--- src/rtl/bcd_countdown_timer_pkg.sv ---
// Shared types and constants for the mm:ss BCD countdown timer.
package bcd_countdown_timer_pkg;

  typedef enum logic [1:0] {
    IDLE  = 2'd0,
    RUN   = 2'd1,
    PAUSE = 2'd2,
    DONE  = 2'd3
  } state_t;

  localparam logic [3:0] SEC_TENS_RELOAD = 4'd5;
  localparam logic [3:0] DIGIT_RELOAD    = 4'd9;
  localparam logic [3:0] ZERO_DIGIT      = 4'd0;

endpackage

--- src/rtl/bcd_countdown_timer_digit_down.sv ---
// One BCD digit that can be loaded or decremented, wrapping to a reload value on borrow.
module bcd_digit_down (
  input  logic       clock,
  input  logic       clear,
  input  logic       load,
  input  logic [3:0] load_val,
  input  logic       dec,
  input  logic [3:0] reload_val,
  output logic [3:0] value,
  output logic       is_zero
);

  always_ff @(posedge clock) begin
    if (clear)
      value <= 4'd0;
    else if (load)
      value <= load_val;
    else if (dec)
      value <= (value == 4'd0) ? reload_val : value - 4'd1;
  end

  assign is_zero = (value == 4'd0);

endmodule

--- src/rtl/bcd_countdown_timer.sv ---
// Microwave mm:ss countdown: keypad shift-in entry, tick-driven BCD decrement, run/pause/done FSM.
module bcd_countdown_timer
  import bcd_countdown_timer_pkg::*;
#(
  parameter int MAX_DIGIT = 9
) (
  input  logic       clock,
  input  logic       clear,
  input  logic       tick,
  input  logic       digit_valid,
  input  logic [3:0] digit,
  input  logic       start,
  input  logic       pause,
  input  logic       cancel,
  input  logic       door_open,
  output logic [3:0] min_tens,
  output logic [3:0] min_ones,
  output logic [3:0] sec_tens,
  output logic [3:0] sec_ones,
  output logic       running,
  output logic       done
);

  localparam logic [3:0] MAX_D = 4'(MAX_DIGIT);

  state_t state, next_state;
  logic   load, shift, dec_tick;
  logic   z_mt, z_mo, z_st, z_so;
  logic   dec_so, dec_st, dec_mo, dec_mt;
  logic   time_zero, at_one;

  assign time_zero = z_mt & z_mo & z_st & z_so;
  assign at_one    = z_mt & z_mo & z_st & (sec_ones == 4'd1);

  // Borrow ripples from seconds-ones upward; a digit steps only when all below it wrap.
  assign dec_so = dec_tick;
  assign dec_st = dec_so & z_so;
  assign dec_mo = dec_st & z_st;
  assign dec_mt = dec_mo & z_mo;

  always_comb begin
    next_state = state;
    load       = 1'b0;
    shift      = 1'b0;
    dec_tick   = 1'b0;
    if (cancel) begin
      next_state = IDLE;
      load       = 1'b1;
    end else begin
      case (state)
        IDLE: begin
          if (start && !time_zero && !door_open)
            next_state = RUN;
          else if (digit_valid && (digit <= MAX_D)) begin
            load  = 1'b1;
            shift = 1'b1;
          end
        end
        RUN: begin
          if (pause || door_open)
            next_state = PAUSE;
          else if (tick) begin
            dec_tick = 1'b1;
            if (at_one)
              next_state = DONE;
          end
        end
        PAUSE: begin
          if (start && !door_open)
            next_state = RUN;
        end
        DONE:    next_state = IDLE;
        default: next_state = IDLE;
      endcase
    end
  end

  always_ff @(posedge clock) begin
    if (clear) begin
      state   <= IDLE;
      running <= 1'b0;
      done    <= 1'b0;
    end else begin
      state   <= next_state;
      running <= (next_state == RUN);
      done    <= (next_state == DONE);
    end
  end

  // Cancel loads zeros; keypad entry loads each digit from its right-hand neighbour.
  bcd_digit_down u_min_tens (
    .clock(clock), .clear(clear), .load(load),
    .load_val(shift ? min_ones : ZERO_DIGIT),
    .dec(dec_mt), .reload_val(DIGIT_RELOAD),
    .value(min_tens), .is_zero(z_mt)
  );

  bcd_digit_down u_min_ones (
    .clock(clock), .clear(clear), .load(load),
    .load_val(shift ? sec_tens : ZERO_DIGIT),
    .dec(dec_mo), .reload_val(DIGIT_RELOAD),
    .value(min_ones), .is_zero(z_mo)
  );

  bcd_digit_down u_sec_tens (
    .clock(clock), .clear(clear), .load(load),
    .load_val(shift ? sec_ones : ZERO_DIGIT),
    .dec(dec_st), .reload_val(SEC_TENS_RELOAD),
    .value(sec_tens), .is_zero(z_st)
  );

  bcd_digit_down u_sec_ones (
    .clock(clock), .clear(clear), .load(load),
    .load_val(shift ? digit : ZERO_DIGIT),
    .dec(dec_so), .reload_val(DIGIT_RELOAD),
    .value(sec_ones), .is_zero(z_so)
  );

endmodule

--- config.mk ---
export PLATFORM = ihp-sg13g2
export DESIGN_NAME = bcd_countdown_timer
export DESIGN_NICKNAME = d
export VERILOG_FILES = /design/src/rtl/bcd_countdown_timer_pkg.sv /design/src/rtl/bcd_countdown_timer_digit_down.sv /design/src/rtl/bcd_countdown_timer.sv
export SDC_FILE = /design/constraint.sdc
export NUM_CORES = 1
export LEC_CHECK = 0
export ABC_CLOCK_PERIOD_IN_PS = 1110
export BUFFER_PORTS_ARGS = -buffer_cell sg13g2_buf_2
export CELL_PAD_IN_SITES_DETAIL_PLACEMENT = 0
export CELL_PAD_IN_SITES_GLOBAL_PLACEMENT = 2
export CORE_MARGIN = 22
export CORE_UTILIZATION = 32
export CTS_BUF_LIST = sg13g2_buf_2
export DETAILED_ROUTE_END_ITERATION = 7
export PLACE_DENSITY = 0.79
export SKIP_CTS_REPAIR_TIMING = 1
export SLEW_MARGIN = 20
export SYNTH_ARGS = -nofsm -noshare
export SYNTH_HDL_FRONTEND = slang
export SYNTH_SLANG_ARGS = --single-unit
--- constraint.sdc ---
create_clock -name clock -period 1.11 [get_ports clock]
set_input_delay 0.1665 -clock clock [delete_from_list [all_inputs] [get_ports clock]]
set_output_delay 0.1665 -clock clock [all_outputs]
set_load 0.1 [all_outputs]
==> results of run 1 <==
cell usage after synthesis (4+ instances only):
library cell,instances
dfrbpq_1,20
nor2_1,18
o21ai_1,14
nor3_1,13
nand2_1,12
a21oi_1,11
nor4_1,6
buf_1,5
nand2b_1,5
nand3_1,5
or2_1,5
a221oi_1,4
nor2b_1,4
sequential cells by signal, indices dropped and copies added (netlist names):
signal	cells
u_min_ones.value	4
u_min_tens.value	4
u_sec_ones.value	4
u_sec_tens.value	4
state	2
done	1
running	1
critical path, delay by kind of cell (launching register included):
family | cells | cell delay (ns)
AND/OR/NAND/NOR | 3 | 0.49
buffers and inverters | 2 | 0.23
flip-flops | 1 | 0.20
AO/OA/AOI/OAI | 2 | 0.18
final timing paths:
check / endpoint
max: u_min_ones.value[3]$_SDFFE_PP0P_
min: u_sec_ones.value[0]$_SDFFE_PP0P_
max reg2reg: u_min_ones.value[3]$_SDFFE_PP0P_
min reg2reg: u_min_tens.value[3]$_SDFFE_PP0P_
cell type report:
cell class,count,area (sq um)
inverters,2,10.9
fillers,457,3760
flip-flops and latches,20,1010
multi-input cells,124,1320
repair buffers,84,806
clock buffers,6,54.4
tie cells,20,145
routing by layer:
metal | GRT usage | part of all wire
Metal2 | 0.108 | 0.54
Metal3 | 0.0716 | 0.44
Metal4 | 0 | 0.015
Metal5 | 0 | 0
through the flow:
stage,std cells,hold WS [ns],power (mW)
3_5_place_dp,246,0.360,1.53
3_3_place_gp,246,0.362,1.52
5_1_grt,256,0.143,1.92
2_1_floorplan,175,0.279,1.39
4_1_cts,252,0.149,1.79
6_report,256,0.165,1.84
cells in the final DEF, fill, tap and decap left out:
cell type | Yosys | layout
a21o_2 | 0 | 1
a21oi_1 | 11 | 8
a21oi_2 | 0 | 3
a221oi_1 | 4 | 4
a22oi_1 | 3 | 3
and2_1 | 1 | 1
and3_1 | 2 | 2
and4_1 | 3 | 3
buf_1 | 5 | 41
buf_2 | 1 | 39
buf_4 | 0 | 3
buf_8 | 3 | 7
dfrbpq_1 | 20 | 4
dfrbpq_2 | 0 | 16
inv_1 | 2 | 2
nand2_1 | 12 | 10
nand2_2 | 0 | 2
nand2b_1 | 5 | 4
nand2b_2 | 0 | 1
nand3_1 | 5 | 5
nand3b_1 | 2 | 2
nand4_1 | 1 | 1
nor2_1 | 18 | 15
nor2_2 | 0 | 3
nor2b_1 | 4 | 4
nor3_1 | 13 | 12
nor3_2 | 0 | 1
nor4_1 | 6 | 3
nor4_2 | 3 | 6
o21ai_1 | 14 | 14
or2_1 | 5 | 5
or3_1 | 3 | 3
or4_1 | 1 | 1
or4_2 | 2 | 2
tiehi | 1 | 20
xnor2_1 | 2 | 2
xor2_1 | 3 | 3
cell families (layout without fill, tap and decap cells):
family / Yosys count / in the layout / synth area share
buf+inv: 11 / 92 / 0.0539
simple gates: 86 / 86 / 0.356
xor+xnor: 5 / 5 / 0.0308
compound gates: 33 / 33 / 0.140
flops: 20 / 20 / 0.416
other cells: 1 / 20 / 0.00308
report_power, final:
group	switching, mW	total (mW)	internal [mW]
registers	0.0150	1.04	1.02
logic	0.329	0.539	0.210
clock network	0.156	0.264	0.107
==> flow_metrics.py, run 1 <==
metrics = {
    "timing": {
        "crit_path_time_final_ns": 1.21,
        "setup_slack_ns": -0.0979,
        "final.setup.tns_ns": -0.905,
        "hold_violation_total_from_the_final_report": 0,
        "number_of_max_fanout_violations_in_the_final_report": 0,
        "grt_setup_unrepaired": "true",
        "maxClockFrequency_mhz": 828,
        "timing.clock.skew_ns": 0.00940,
        "max_slew_margin": 0.912,
        "slew_viol_final": 0,
        "final.period_utilization": 1.09,
        "tightest_pin_transition_ns": 0.221,
        "setup-violations-final": 19,
    },
    "cts": {
        "root_buffer": "buf_2",
        "worst_setup_hold_path_clk_slew_ns": 0.07,
        "tritoncts": "done",
        "insertion_delay_ns": 0.19,
        "cts.htree.levels": 2,
        "cts_buffer_depth": 2,
        "cts_sinks": 20,
        "cts-buffers-inserted": 5,
    },
    "outcome": {
        "violations": "setup timing",
        "status": "finished with violations",
    },
    "setup_path": {
        "critical_path.reg2reg.startpoint": "u_sec_tens.value[0]$_SDFFE_PP0P_",
        "crit_path_start": "u_sec_tens.value[0]$_SDFFE_PP0P_",
        "timing.critical_path.from_type": "register",
        "timing.reg2reg.setup_slack_ns": -0.1,
        "critical_path_arrival_ns": 1.29,
        "path_cells": "or4_2, buf_2, nor4_2, buf_1, nand2_1, a22oi_1, a21oi_1",
        "timing_worst_setup_path_type": "reg2reg",
        "ff2ff_path_depth": 7,
        "worst_setup_path_end_kind": "register",
        "worst-path-max-fanout": 5,
        "crit_required_ns": 1.19,
        "critical-path-max-stage-delay_ns": 0.26,
        "crit_slowest_cell": "or4_2",
    },
    "floorplan": {
        "boundaryPins": 30,
        "floorplan.die.width_um": 130,
        "core_sq_mm": 0.00711,
        "placementRows": 22,
        "die_height_um": 130,
        "floorplan.initialDensity": 0.331,
        "floorplan.tapcells": 0,
        "die-area_sq_mm": 0.0168,
    },
    "drt": {
        "postRouteAntennaNets": 0,
        "detail_route.vias_per_cell": 5.52,
        "detailedRoute.firstIterationViolations": 74,
        "post-route-drc-count": 0,
        "metal3_wirelength_mm": 2.47,
        "metal2Wirelength_mm": 3.00,
        "post_drt_wl_per_cell_um": 21.7,
        "finalWirelength_mm": 5.55,
        "detail_route.first_pass.iterations": 4,
        "route.vias.total": 1413,
        "routed-wl-metal4_um": 86,
    },
    "final_layout": {
        "num-nets-final": 269,
        "postLayoutCellArea_sq_mm": 0.00335,
        "layout.core_utilization": 0.471,
        "share_of_layout_cells_above_drive_strength_1": 0.328,
        "diodes": 0,
        "flow.area_growth_from_synthesis_pct": 42.1,
    },
    "power": {
        "power.leakage_nw": 249,
        "cellPowerDensity_mw_per_mm2": 550,
        "vdd_ir_drop_max_mv": 4.90,
    },
    "grt": {
        "number_of_global_route_vias_before_repair": 1365,
        "track_usage": 0.0438,
        "grt_antenna_before_repair": 0,
        "grt_max_degree": 9,
        "grt_first_pass_wirelength_mm": 8.43,
        "remaining_global_route_overflow": 0,
    },
    "synthesis": {
        "syn_area_sq_mm": 0.00236,
        "synth.avg_cell_area_sq_um": 15.1,
        "synthCells": 156,
        "synth_largest_type_area_fraction": 0.416,
        "synthDominantAreaCellType": "dfrbpq_1",
        "synth.area.top_cells": "dfrbpq_1, nor2_1, o21ai_1, nor3_1, a21oi_1",
        "synthesis.yosys.warnings": 1,
        "synth.lib_cells_used.distinct": 30,
        "synth_ff_type": "dfrbpq_1",
        "synth_seq_area_share": 0.416,
        "ys_seq_elements": 20,
    },
    "min_path": {
        "timing.hold.worst.start": "digit[0]",
        "worst_hold_path_type": "in2reg",
        "worstHoldPathCells": 3,
    },
    "placed_design": {
        "placed_cell_area_sq_mm": 0.00310,
        "routabilityCongestion": 0.491,
        "detailed_place_hpwl_mm": 4.48,
        "port_buffers": 29,
        "dp_worst_setup_slack_ns": -0.121,
    },
    "run": {
        "max_cap_violations": 0,
    },
}
No activity file was read; power rests on OpenSTA's default activity.
==> inputs of run 2 (changes only) <==
--- a/config.mk
+++ b/config.mk
@@ -5,15 +5,17 @@
 export SDC_FILE = /design/constraint.sdc
 export NUM_CORES = 1
 export LEC_CHECK = 0
+export ABC_AREA = 1
 export ABC_CLOCK_PERIOD_IN_PS = 1110
 export BUFFER_PORTS_ARGS = -buffer_cell sg13g2_buf_2
 export CELL_PAD_IN_SITES_DETAIL_PLACEMENT = 0
 export CELL_PAD_IN_SITES_GLOBAL_PLACEMENT = 2
+export CORE_ASPECT_RATIO = 0.5
 export CORE_MARGIN = 22
-export CORE_UTILIZATION = 32
+export CORE_UTILIZATION = 31
 export CTS_BUF_LIST = sg13g2_buf_2
 export DETAILED_ROUTE_END_ITERATION = 7
-export PLACE_DENSITY = 0.79
+export PLACE_DENSITY = 0.8
 export SKIP_CTS_REPAIR_TIMING = 1
 export SLEW_MARGIN = 20
 export SYNTH_ARGS = -nofsm -noshare
==> flow_metrics.py, run 2 <==
metrics = {
    "grt": {
        "grt_max_degree": 9,
        "grt_first_pass_wirelength_mm": 11.4,
        "grt_antenna_before_repair": 0,
        "number_of_global_route_vias_before_repair": 1912,
        "track_usage": 0.0495,
        "remaining_global_route_overflow": 0,
    },
    "setup_path": {
        "worst_path_dominant_cell_family": "simple AND/OR/NAND/NOR gates",
        "critical_path_buf_inv_count": 1,
        "critical_path_arrival_ns": 1.33,
        "worst-path-max-fanout": 5,
        "ff2ff_path_depth": 9,
        "timing.critical_path.from_type": "register",
        "crit_required_ns": 1.21,
        "path_cells": "nor2_2, nand3_1, nor2_2, nand3_1, nand2_2, buf_2, nand4_1, nand2_1, nor2b_1",
        "worst_setup_path_end_kind": "register",
        "critical_path.reg2reg.startpoint": "u_min_ones.value[1]$_SDFFE_PP0P_",
        "critical-path-max-stage-delay_ns": 0.20,
        "crit_slowest_cell": "dfrbpq_2",
        "rr_endpoint": "u_sec_ones.value[2]$_SDFFE_PP0P_",
        "timing_worst_setup_path_type": "reg2reg",
        "timing.reg2reg.setup_slack_ns": -0.12,
    },
    "placed_design": {
        "placed_cell_count": 341,
        "detailed_place_hpwl_mm": 5.61,
        "placed_cell_area_sq_mm": 0.00369,
        "port_buffers": 29,
        "routabilityCongestion": 0.482,
    },
    "final_layout": {
        "postLayoutCellArea_sq_mm": 0.00387,
        "flow.area_growth_from_synthesis_pct": 38.6,
        "post_layout_nonfiller_instances": 353,
        "n_fill_cell": 572,
        "mostFrequentLayoutCell": "buf_1",
        "seqCellArea_sq_mm": 0.00101,
        "share_of_layout_cells_above_drive_strength_1": 0.241,
        "num-nets-final": 364,
        "commonest_non_fill_non_tap_cells_in_the_layout": "buf_1, nand2_1, buf_2, nand4_1, inv_1",
        "area_occupied_by_multi_input_gates_sq_mm": 0.00155,
        "layout.core_utilization": 0.449,
        "diodes": 0,
    },
    "synthesis": {
        "synth_ff_type": "dfrbpq_1",
        "synth.lib_cells_used.distinct": 20,
        "synth.avg_cell_area_sq_um": 11.8,
        "syn_area_sq_mm": 0.00279,
        "synth_largest_type_area_fraction": 0.351,
        "ys_seq_elements": 20,
        "synthDominantAreaCellType": "dfrbpq_1",
        "post-synth-top-count-cell": "nand2_1",
        "synth.area.top_cells": "dfrbpq_1, nand2_1, nand4_1, nand3_1, inv_1",
        "synthesis.yosys.warnings": 1,
        "synthCells": 237,
        "synthTopCellsByCount": "nand2_1, nand4_1, inv_1",
        "synth_seq_area_share": 0.351,
    },
    "floorplan": {
        "floorplan.die.width_um": 178,
        "die-area_sq_mm": 0.0198,
        "die_height_um": 111,
        "floorplan.tapcells": 0,
        "floorplan.initialDensity": 0.324,
        "placementRows": 17,
        "core_sq_mm": 0.00861,
        "boundaryPins": 30,
    },
    "drt": {
        "post_drt_wl_per_cell_um": 19.5,
        "detailedRoute.firstIterationViolations": 105,
        "finalWirelength_mm": 6.90,
        "post-route-drc-count": 0,
        "detail_route.first_pass.iterations": 4,
        "postRouteAntennaNets": 0,
        "detail_route.vias_per_cell": 5.10,
        "route.vias.total": 1802,
    },
    "min_path": {
        "worst_hold_path_type": "in2reg",
        "worstHoldPathCells": 3,
        "hold_path_end": "state[1]$_SDFF_PP0_",
        "timing.hold.worst.start": "clear",
    },
    "cts": {
        "cts_buffer_depth": 2,
        "cts.htree.levels": 2,
        "tritoncts": "done",
        "cts-buffers-inserted": 5,
        "insertion_delay_ns": 0.21,
        "cts_sinks": 20,
        "worst_setup_hold_path_clk_slew_ns": 0.08,
        "root_buffer": "buf_2",
    },
    "outcome": {
        "violations": "setup timing",
        "status": "finished with violations",
    },
    "timing": {
        "max_slew_margin": 0.913,
        "grt_setup_unrepaired": "true",
        "number_of_max_fanout_violations_in_the_final_report": 0,
        "maxClockFrequency_mhz": 815,
        "setup-violations-final": 18,
        "final.period_utilization": 1.11,
        "crit_path_time_final_ns": 1.23,
        "setup_slack_ns": -0.118,
        "hold_violation_total_from_the_final_report": 0,
        "tightest_pin_transition_ns": 0.218,
        "slew_viol_final": 0,
        "timing.clock.skew_ns": 0.0116,
    },
    "power": {
        "vdd_ir_drop_max_mv": 5.03,
        "cellPowerDensity_mw_per_mm2": 491,
        "power_report.internal_total_mw": 1.36,
        "comb_power_share": 0.283,
        "pwr-share-clk": 0.172,
        "proportion_of_power_drawn_by_flip_flops_and_latches": 0.545,
        "p_sw_frac": 0.284,
        "power.leakage_nw": 309,
        "netSwitchingPower_uw": 539,
    },
    "run": {
        "max_cap_violations": 0,
    },
}
## run 2: final cells by class
type / instances / share of cell area
multi-input combinational: 172 / 0.400
sequential: 20 / 0.260
timing repair buffer: 101 / 0.237
tie: 20 / 0.0375
clock buffer: 8 / 0.0188
inverter: 32 / 0.0460
## run 2: power groups by stage
| stage | Combinational [mW] | Sequential, mW | Clock [mW] |
|---|---|---|---|
| after global placement | 0.513 | 1.05 | 0 |
| after detailed placement | 0.516 | 1.05 | 0 |
| final | 0.538 | 1.03 | 0.326 |
| after CTS | 0.518 | 1.03 | 0.338 |
| after global routing | 0.591 | 1.03 | 0.372 |
| after floorplan | 0.204 | 1.19 | 0 |
## run 2: kinds of logic after synthesis
family                 count (synthesis)  synth area share
AND/OR/NAND/NOR                      159             0.503
flip-flops                            20             0.351
other                                  1           0.00260
AO/OA/AOI/OAI                         13            0.0436
buffers and inverters                 44            0.0995
## run 2: layer usage
metal	vias up	GRT usage	wire length, um	share of wire
Metal1	1012	-	-	-
Metal2	764	0.123	3730	0.54
Metal3	26	0.0796	3050	0.44
Metal4	0	0	125	0.018
Metal5	-	0	0	0
## run 2: stage by stage
step | TNS (ns) | worst slack [ns] | hold WS (ns) | power [mW]
after floorplan | -3.44 | -0.222 | 0.298 | 1.40
after global placement | -1.37 | -0.0995 | 0.390 | 1.57
after detailed placement | -2.01 | -0.141 | 0.385 | 1.57
after CTS | -2.40 | -0.170 | 0.164 | 1.89
after global routing | -4.44 | -0.260 | 0.155 | 2.00
final | -1.74 | -0.118 | 0.170 | 1.90
## run 2: worst min-delay path: cells and delay by family
kind | cells | cell delay [ns]
AND/OR/NAND/NOR | 2 | 0.13
buffers and inverters | 1 | 0.06
## run 2: worst max path at each step
stage | startpoint | to | cells past startpoint | slack (ns)
4_1_cts | u_min_ones.value[0]$_SDFFE_PP0P_ | u_min_ones.value[0]$_SDFFE_PP0P_ | 10 | -0.17
3_3_place_gp | u_min_ones.value[0]$_SDFFE_PP0P_ | u_sec_tens.value[0]$_SDFFE_PP0P_ | 10 | -0.1
3_5_place_dp | u_min_ones.value[0]$_SDFFE_PP0P_ | u_min_ones.value[0]$_SDFFE_PP0P_ | 10 | -0.14
5_1_grt | u_min_ones.value[1]$_SDFFE_PP0P_ | u_sec_tens.value[2]$_SDFFE_PP0P_ | 11 | -0.26
2_1_floorplan | u_sec_tens.value[0]$_SDFFE_PP0P_ | u_sec_tens.value[0]$_SDFFE_PP0P_ | 9 | -0.22
6_report | u_min_ones.value[1]$_SDFFE_PP0P_ | u_sec_ones.value[2]$_SDFFE_PP0P_ | 9 | -0.12
==> inputs of run 3 (changes only) <==
--- a/config.mk
+++ b/config.mk
@@ -16,6 +16,8 @@
 export CTS_BUF_LIST = sg13g2_buf_2
 export DETAILED_ROUTE_END_ITERATION = 7
 export PLACE_DENSITY = 0.8
+export REMOVE_ABC_BUFFERS = 1
+export SETUP_SLACK_MARGIN = 0.3
 export SKIP_CTS_REPAIR_TIMING = 1
 export SLEW_MARGIN = 20
 export SYNTH_ARGS = -nofsm -noshare
==> flow_metrics.py, run 3 (synthesized netlist as in run 2, its figures left out) <==
metrics = {
    "final_layout": {
        "post_layout_nonfiller_instances": 348,
        "num-nets-final": 362,
        "commonest_non_fill_non_tap_cells_in_the_layout": "nand2_1, buf_1, nand4_1, inv_1, nand3_1",
        "share_of_layout_cells_above_drive_strength_1": 0.270,
        "layout.core_utilization": 0.516,
        "flow.area_growth_from_synthesis_pct": 59.3,
        "mostFrequentLayoutCell": "nand2_1",
        "diodes": 0,
        "postLayoutCellArea_sq_mm": 0.00444,
    },
    "placed_design": {
        "detailed_place_hpwl_mm": 5.45,
        "placed_cell_count": 335,
        "port_buffers": 29,
        "routabilityCongestion": 0.510,
        "placed_cell_area_sq_mm": 0.00363,
    },
    "cts": {
        "cts_sinks": 20,
        "cts_buffer_depth": 2,
        "cts.htree.levels": 2,
        "root_buffer": "buf_2",
        "insertion_delay_ns": 0.20,
        "tritoncts": "done",
        "cts-buffers-inserted": 5,
        "worst_setup_hold_path_clk_slew_ns": 0.07,
    },
    "setup_path": {
        "timing.reg2reg.setup_slack_ns": -0.22,
        "critical-path-max-stage-delay_ns": 0.20,
        "rr_endpoint": "u_sec_tens.value[3]$_SDFFE_PP0P_",
        "crit_path_frequent_cell": "nand3_1",
        "critical_path.reg2reg.startpoint": "u_min_ones.value[0]$_SDFFE_PP0P_",
        "worst-path-max-fanout": 6,
        "ff2ff_path_depth": 11,
        "worst_setup_path_end_kind": "register",
        "crit_required_ns": 1.20,
        "crit_slowest_cell": "dfrbpq_2",
        "timing_worst_setup_path_type": "reg2reg",
        "timing.critical_path.from_type": "register",
        "path_cells": "nor2_2, nand3_1, nor2_2, nand3_1, nand2_2, nand2_2, buf_1, buf_1, nand3_1, nand2_1, nor2b_1",
        "critical_path_arrival_ns": 1.42,
    },
    "drt": {
        "detail_route.first_pass.iterations": 4,
        "route.vias.total": 1804,
        "post_drt_wl_per_cell_um": 19.5,
        "finalWirelength_mm": 6.79,
        "detail_route.vias_per_cell": 5.18,
        "postRouteAntennaNets": 0,
        "post-route-drc-count": 0,
        "detailedRoute.firstIterationViolations": 65,
    },
    "outcome": {
        "status": "finished with violations",
        "violations": "setup timing",
    },
    "grt": {
        "track_usage": 0.0475,
        "remaining_global_route_overflow": 0,
        "grt_first_pass_wirelength_mm": 11.0,
        "number_of_global_route_vias_before_repair": 1850,
        "grt_max_degree": 9,
        "grt_antenna_before_repair": 0,
    },
    "floorplan": {
        "die-area_sq_mm": 0.0198,
        "floorplan.initialDensity": 0.324,
        "placementRows": 17,
        "floorplan.tapcells": 0,
        "floorplan.die.width_um": 178,
        "boundaryPins": 30,
        "core_sq_mm": 0.00861,
        "die_height_um": 111,
    },
    "min_path": {
        "hold_path_end": "state[1]$_SDFF_PP0_",
        "worst_hold_path_type": "in2reg",
        "worstHoldPathCells": 3,
        "timing.hold.worst.start": "clear",
    },
    "timing": {
        "grt_setup_unrepaired": "true",
        "timing.clock.skew_ns": 0.00584,
        "slew_viol_final": 0,
        "maxClockFrequency_mhz": 754,
        "timing.hold.ws_ns": 0.177,
        "max_slew_margin": 0.925,
        "number_of_max_fanout_violations_in_the_final_report": 0,
        "crit_path_time_final_ns": 1.33,
        "setup-violations-final": 20,
        "final.period_utilization": 1.19,
        "setup_slack_ns": -0.216,
        "tightest_pin_transition_ns": 0.189,
        "hold_violation_total_from_the_final_report": 0,
    },
    "power": {
        "cellPowerDensity_mw_per_mm2": 444,
        "vdd_ir_drop_max_mv": 7.93,
        "power.leakage_nw": 294,
    },
    "run": {
        "max_cap_violations": 0,
    },
}
run 3: metal layers:
| metal | wire [um] | part of all wire | track usage |
|---|---|---|---|
| Metal2 | 3430 | 0.51 | 0.108 |
| Metal3 | 3280 | 0.48 | 0.0842 |
| Metal4 | 70 | 0.010 | 0 |
| Metal5 | 0 | 0 | 0 |
run 3: through the flow:
stage | power [mW] | setup TNS, ns | setup slack [ns]
after global routing | 2.07 | -5.86 | -0.351
after detailed placement | 1.55 | -2.51 | -0.186
after CTS | 1.81 | -3.08 | -0.222
final | 1.97 | -2.94 | -0.216
after global placement | 1.55 | -2.34 | -0.160
after floorplan | 1.37 | -9.47 | -0.551
run 3: worst max path at each step:
| stage | start | to | slack, ns | cells past startpoint |
|---|---|---|---|---|
| CTS | u_min_tens.value[1]$_SDFFE_PP0P_ | u_sec_ones.value[2]$_SDFFE_PP0P_ | -0.22 | 10 |
| global placement | u_min_tens.value[1]$_SDFFE_PP0P_ | u_sec_ones.value[2]$_SDFFE_PP0P_ | -0.16 | 10 |
| floorplan | u_sec_tens.value[0]$_SDFFE_PP0P_ | u_min_ones.value[0]$_SDFFE_PP0P_ | -0.55 | 9 |
| finish | u_min_ones.value[0]$_SDFFE_PP0P_ | u_sec_tens.value[3]$_SDFFE_PP0P_ | -0.22 | 11 |
| global route | u_min_ones.value[0]$_SDFFE_PP0P_ | u_sec_tens.value[3]$_SDFFE_PP0P_ | -0.35 | 11 |
| detailed placement | u_min_tens.value[1]$_SDFFE_PP0P_ | u_sec_ones.value[2]$_SDFFE_PP0P_ | -0.19 | 10 |
run 3: where the power goes:
part	switching, mW	internal, mW
Clock	0.170	0.0903
Sequential	0.0176	1.02
Combinational	0.357	0.318
Total	0.544	1.43
run 3: critical path: cells and delay by family (launching register included):
family                 cells  cell delay [ns]
DFF                        1             0.20
buffers and inverters      2             0.19
and+or+nand+nor            9             0.83
run 3: cell type report:
cell class	count	area, sq um
Tie cell	20	145
Sequential cell	20	1000
Clock buffer	5	45.4
Multi-Input combinational cell	172	1550
Timing Repair Buffer	99	1530
Inverter	32	178
Fill cell	534	4160
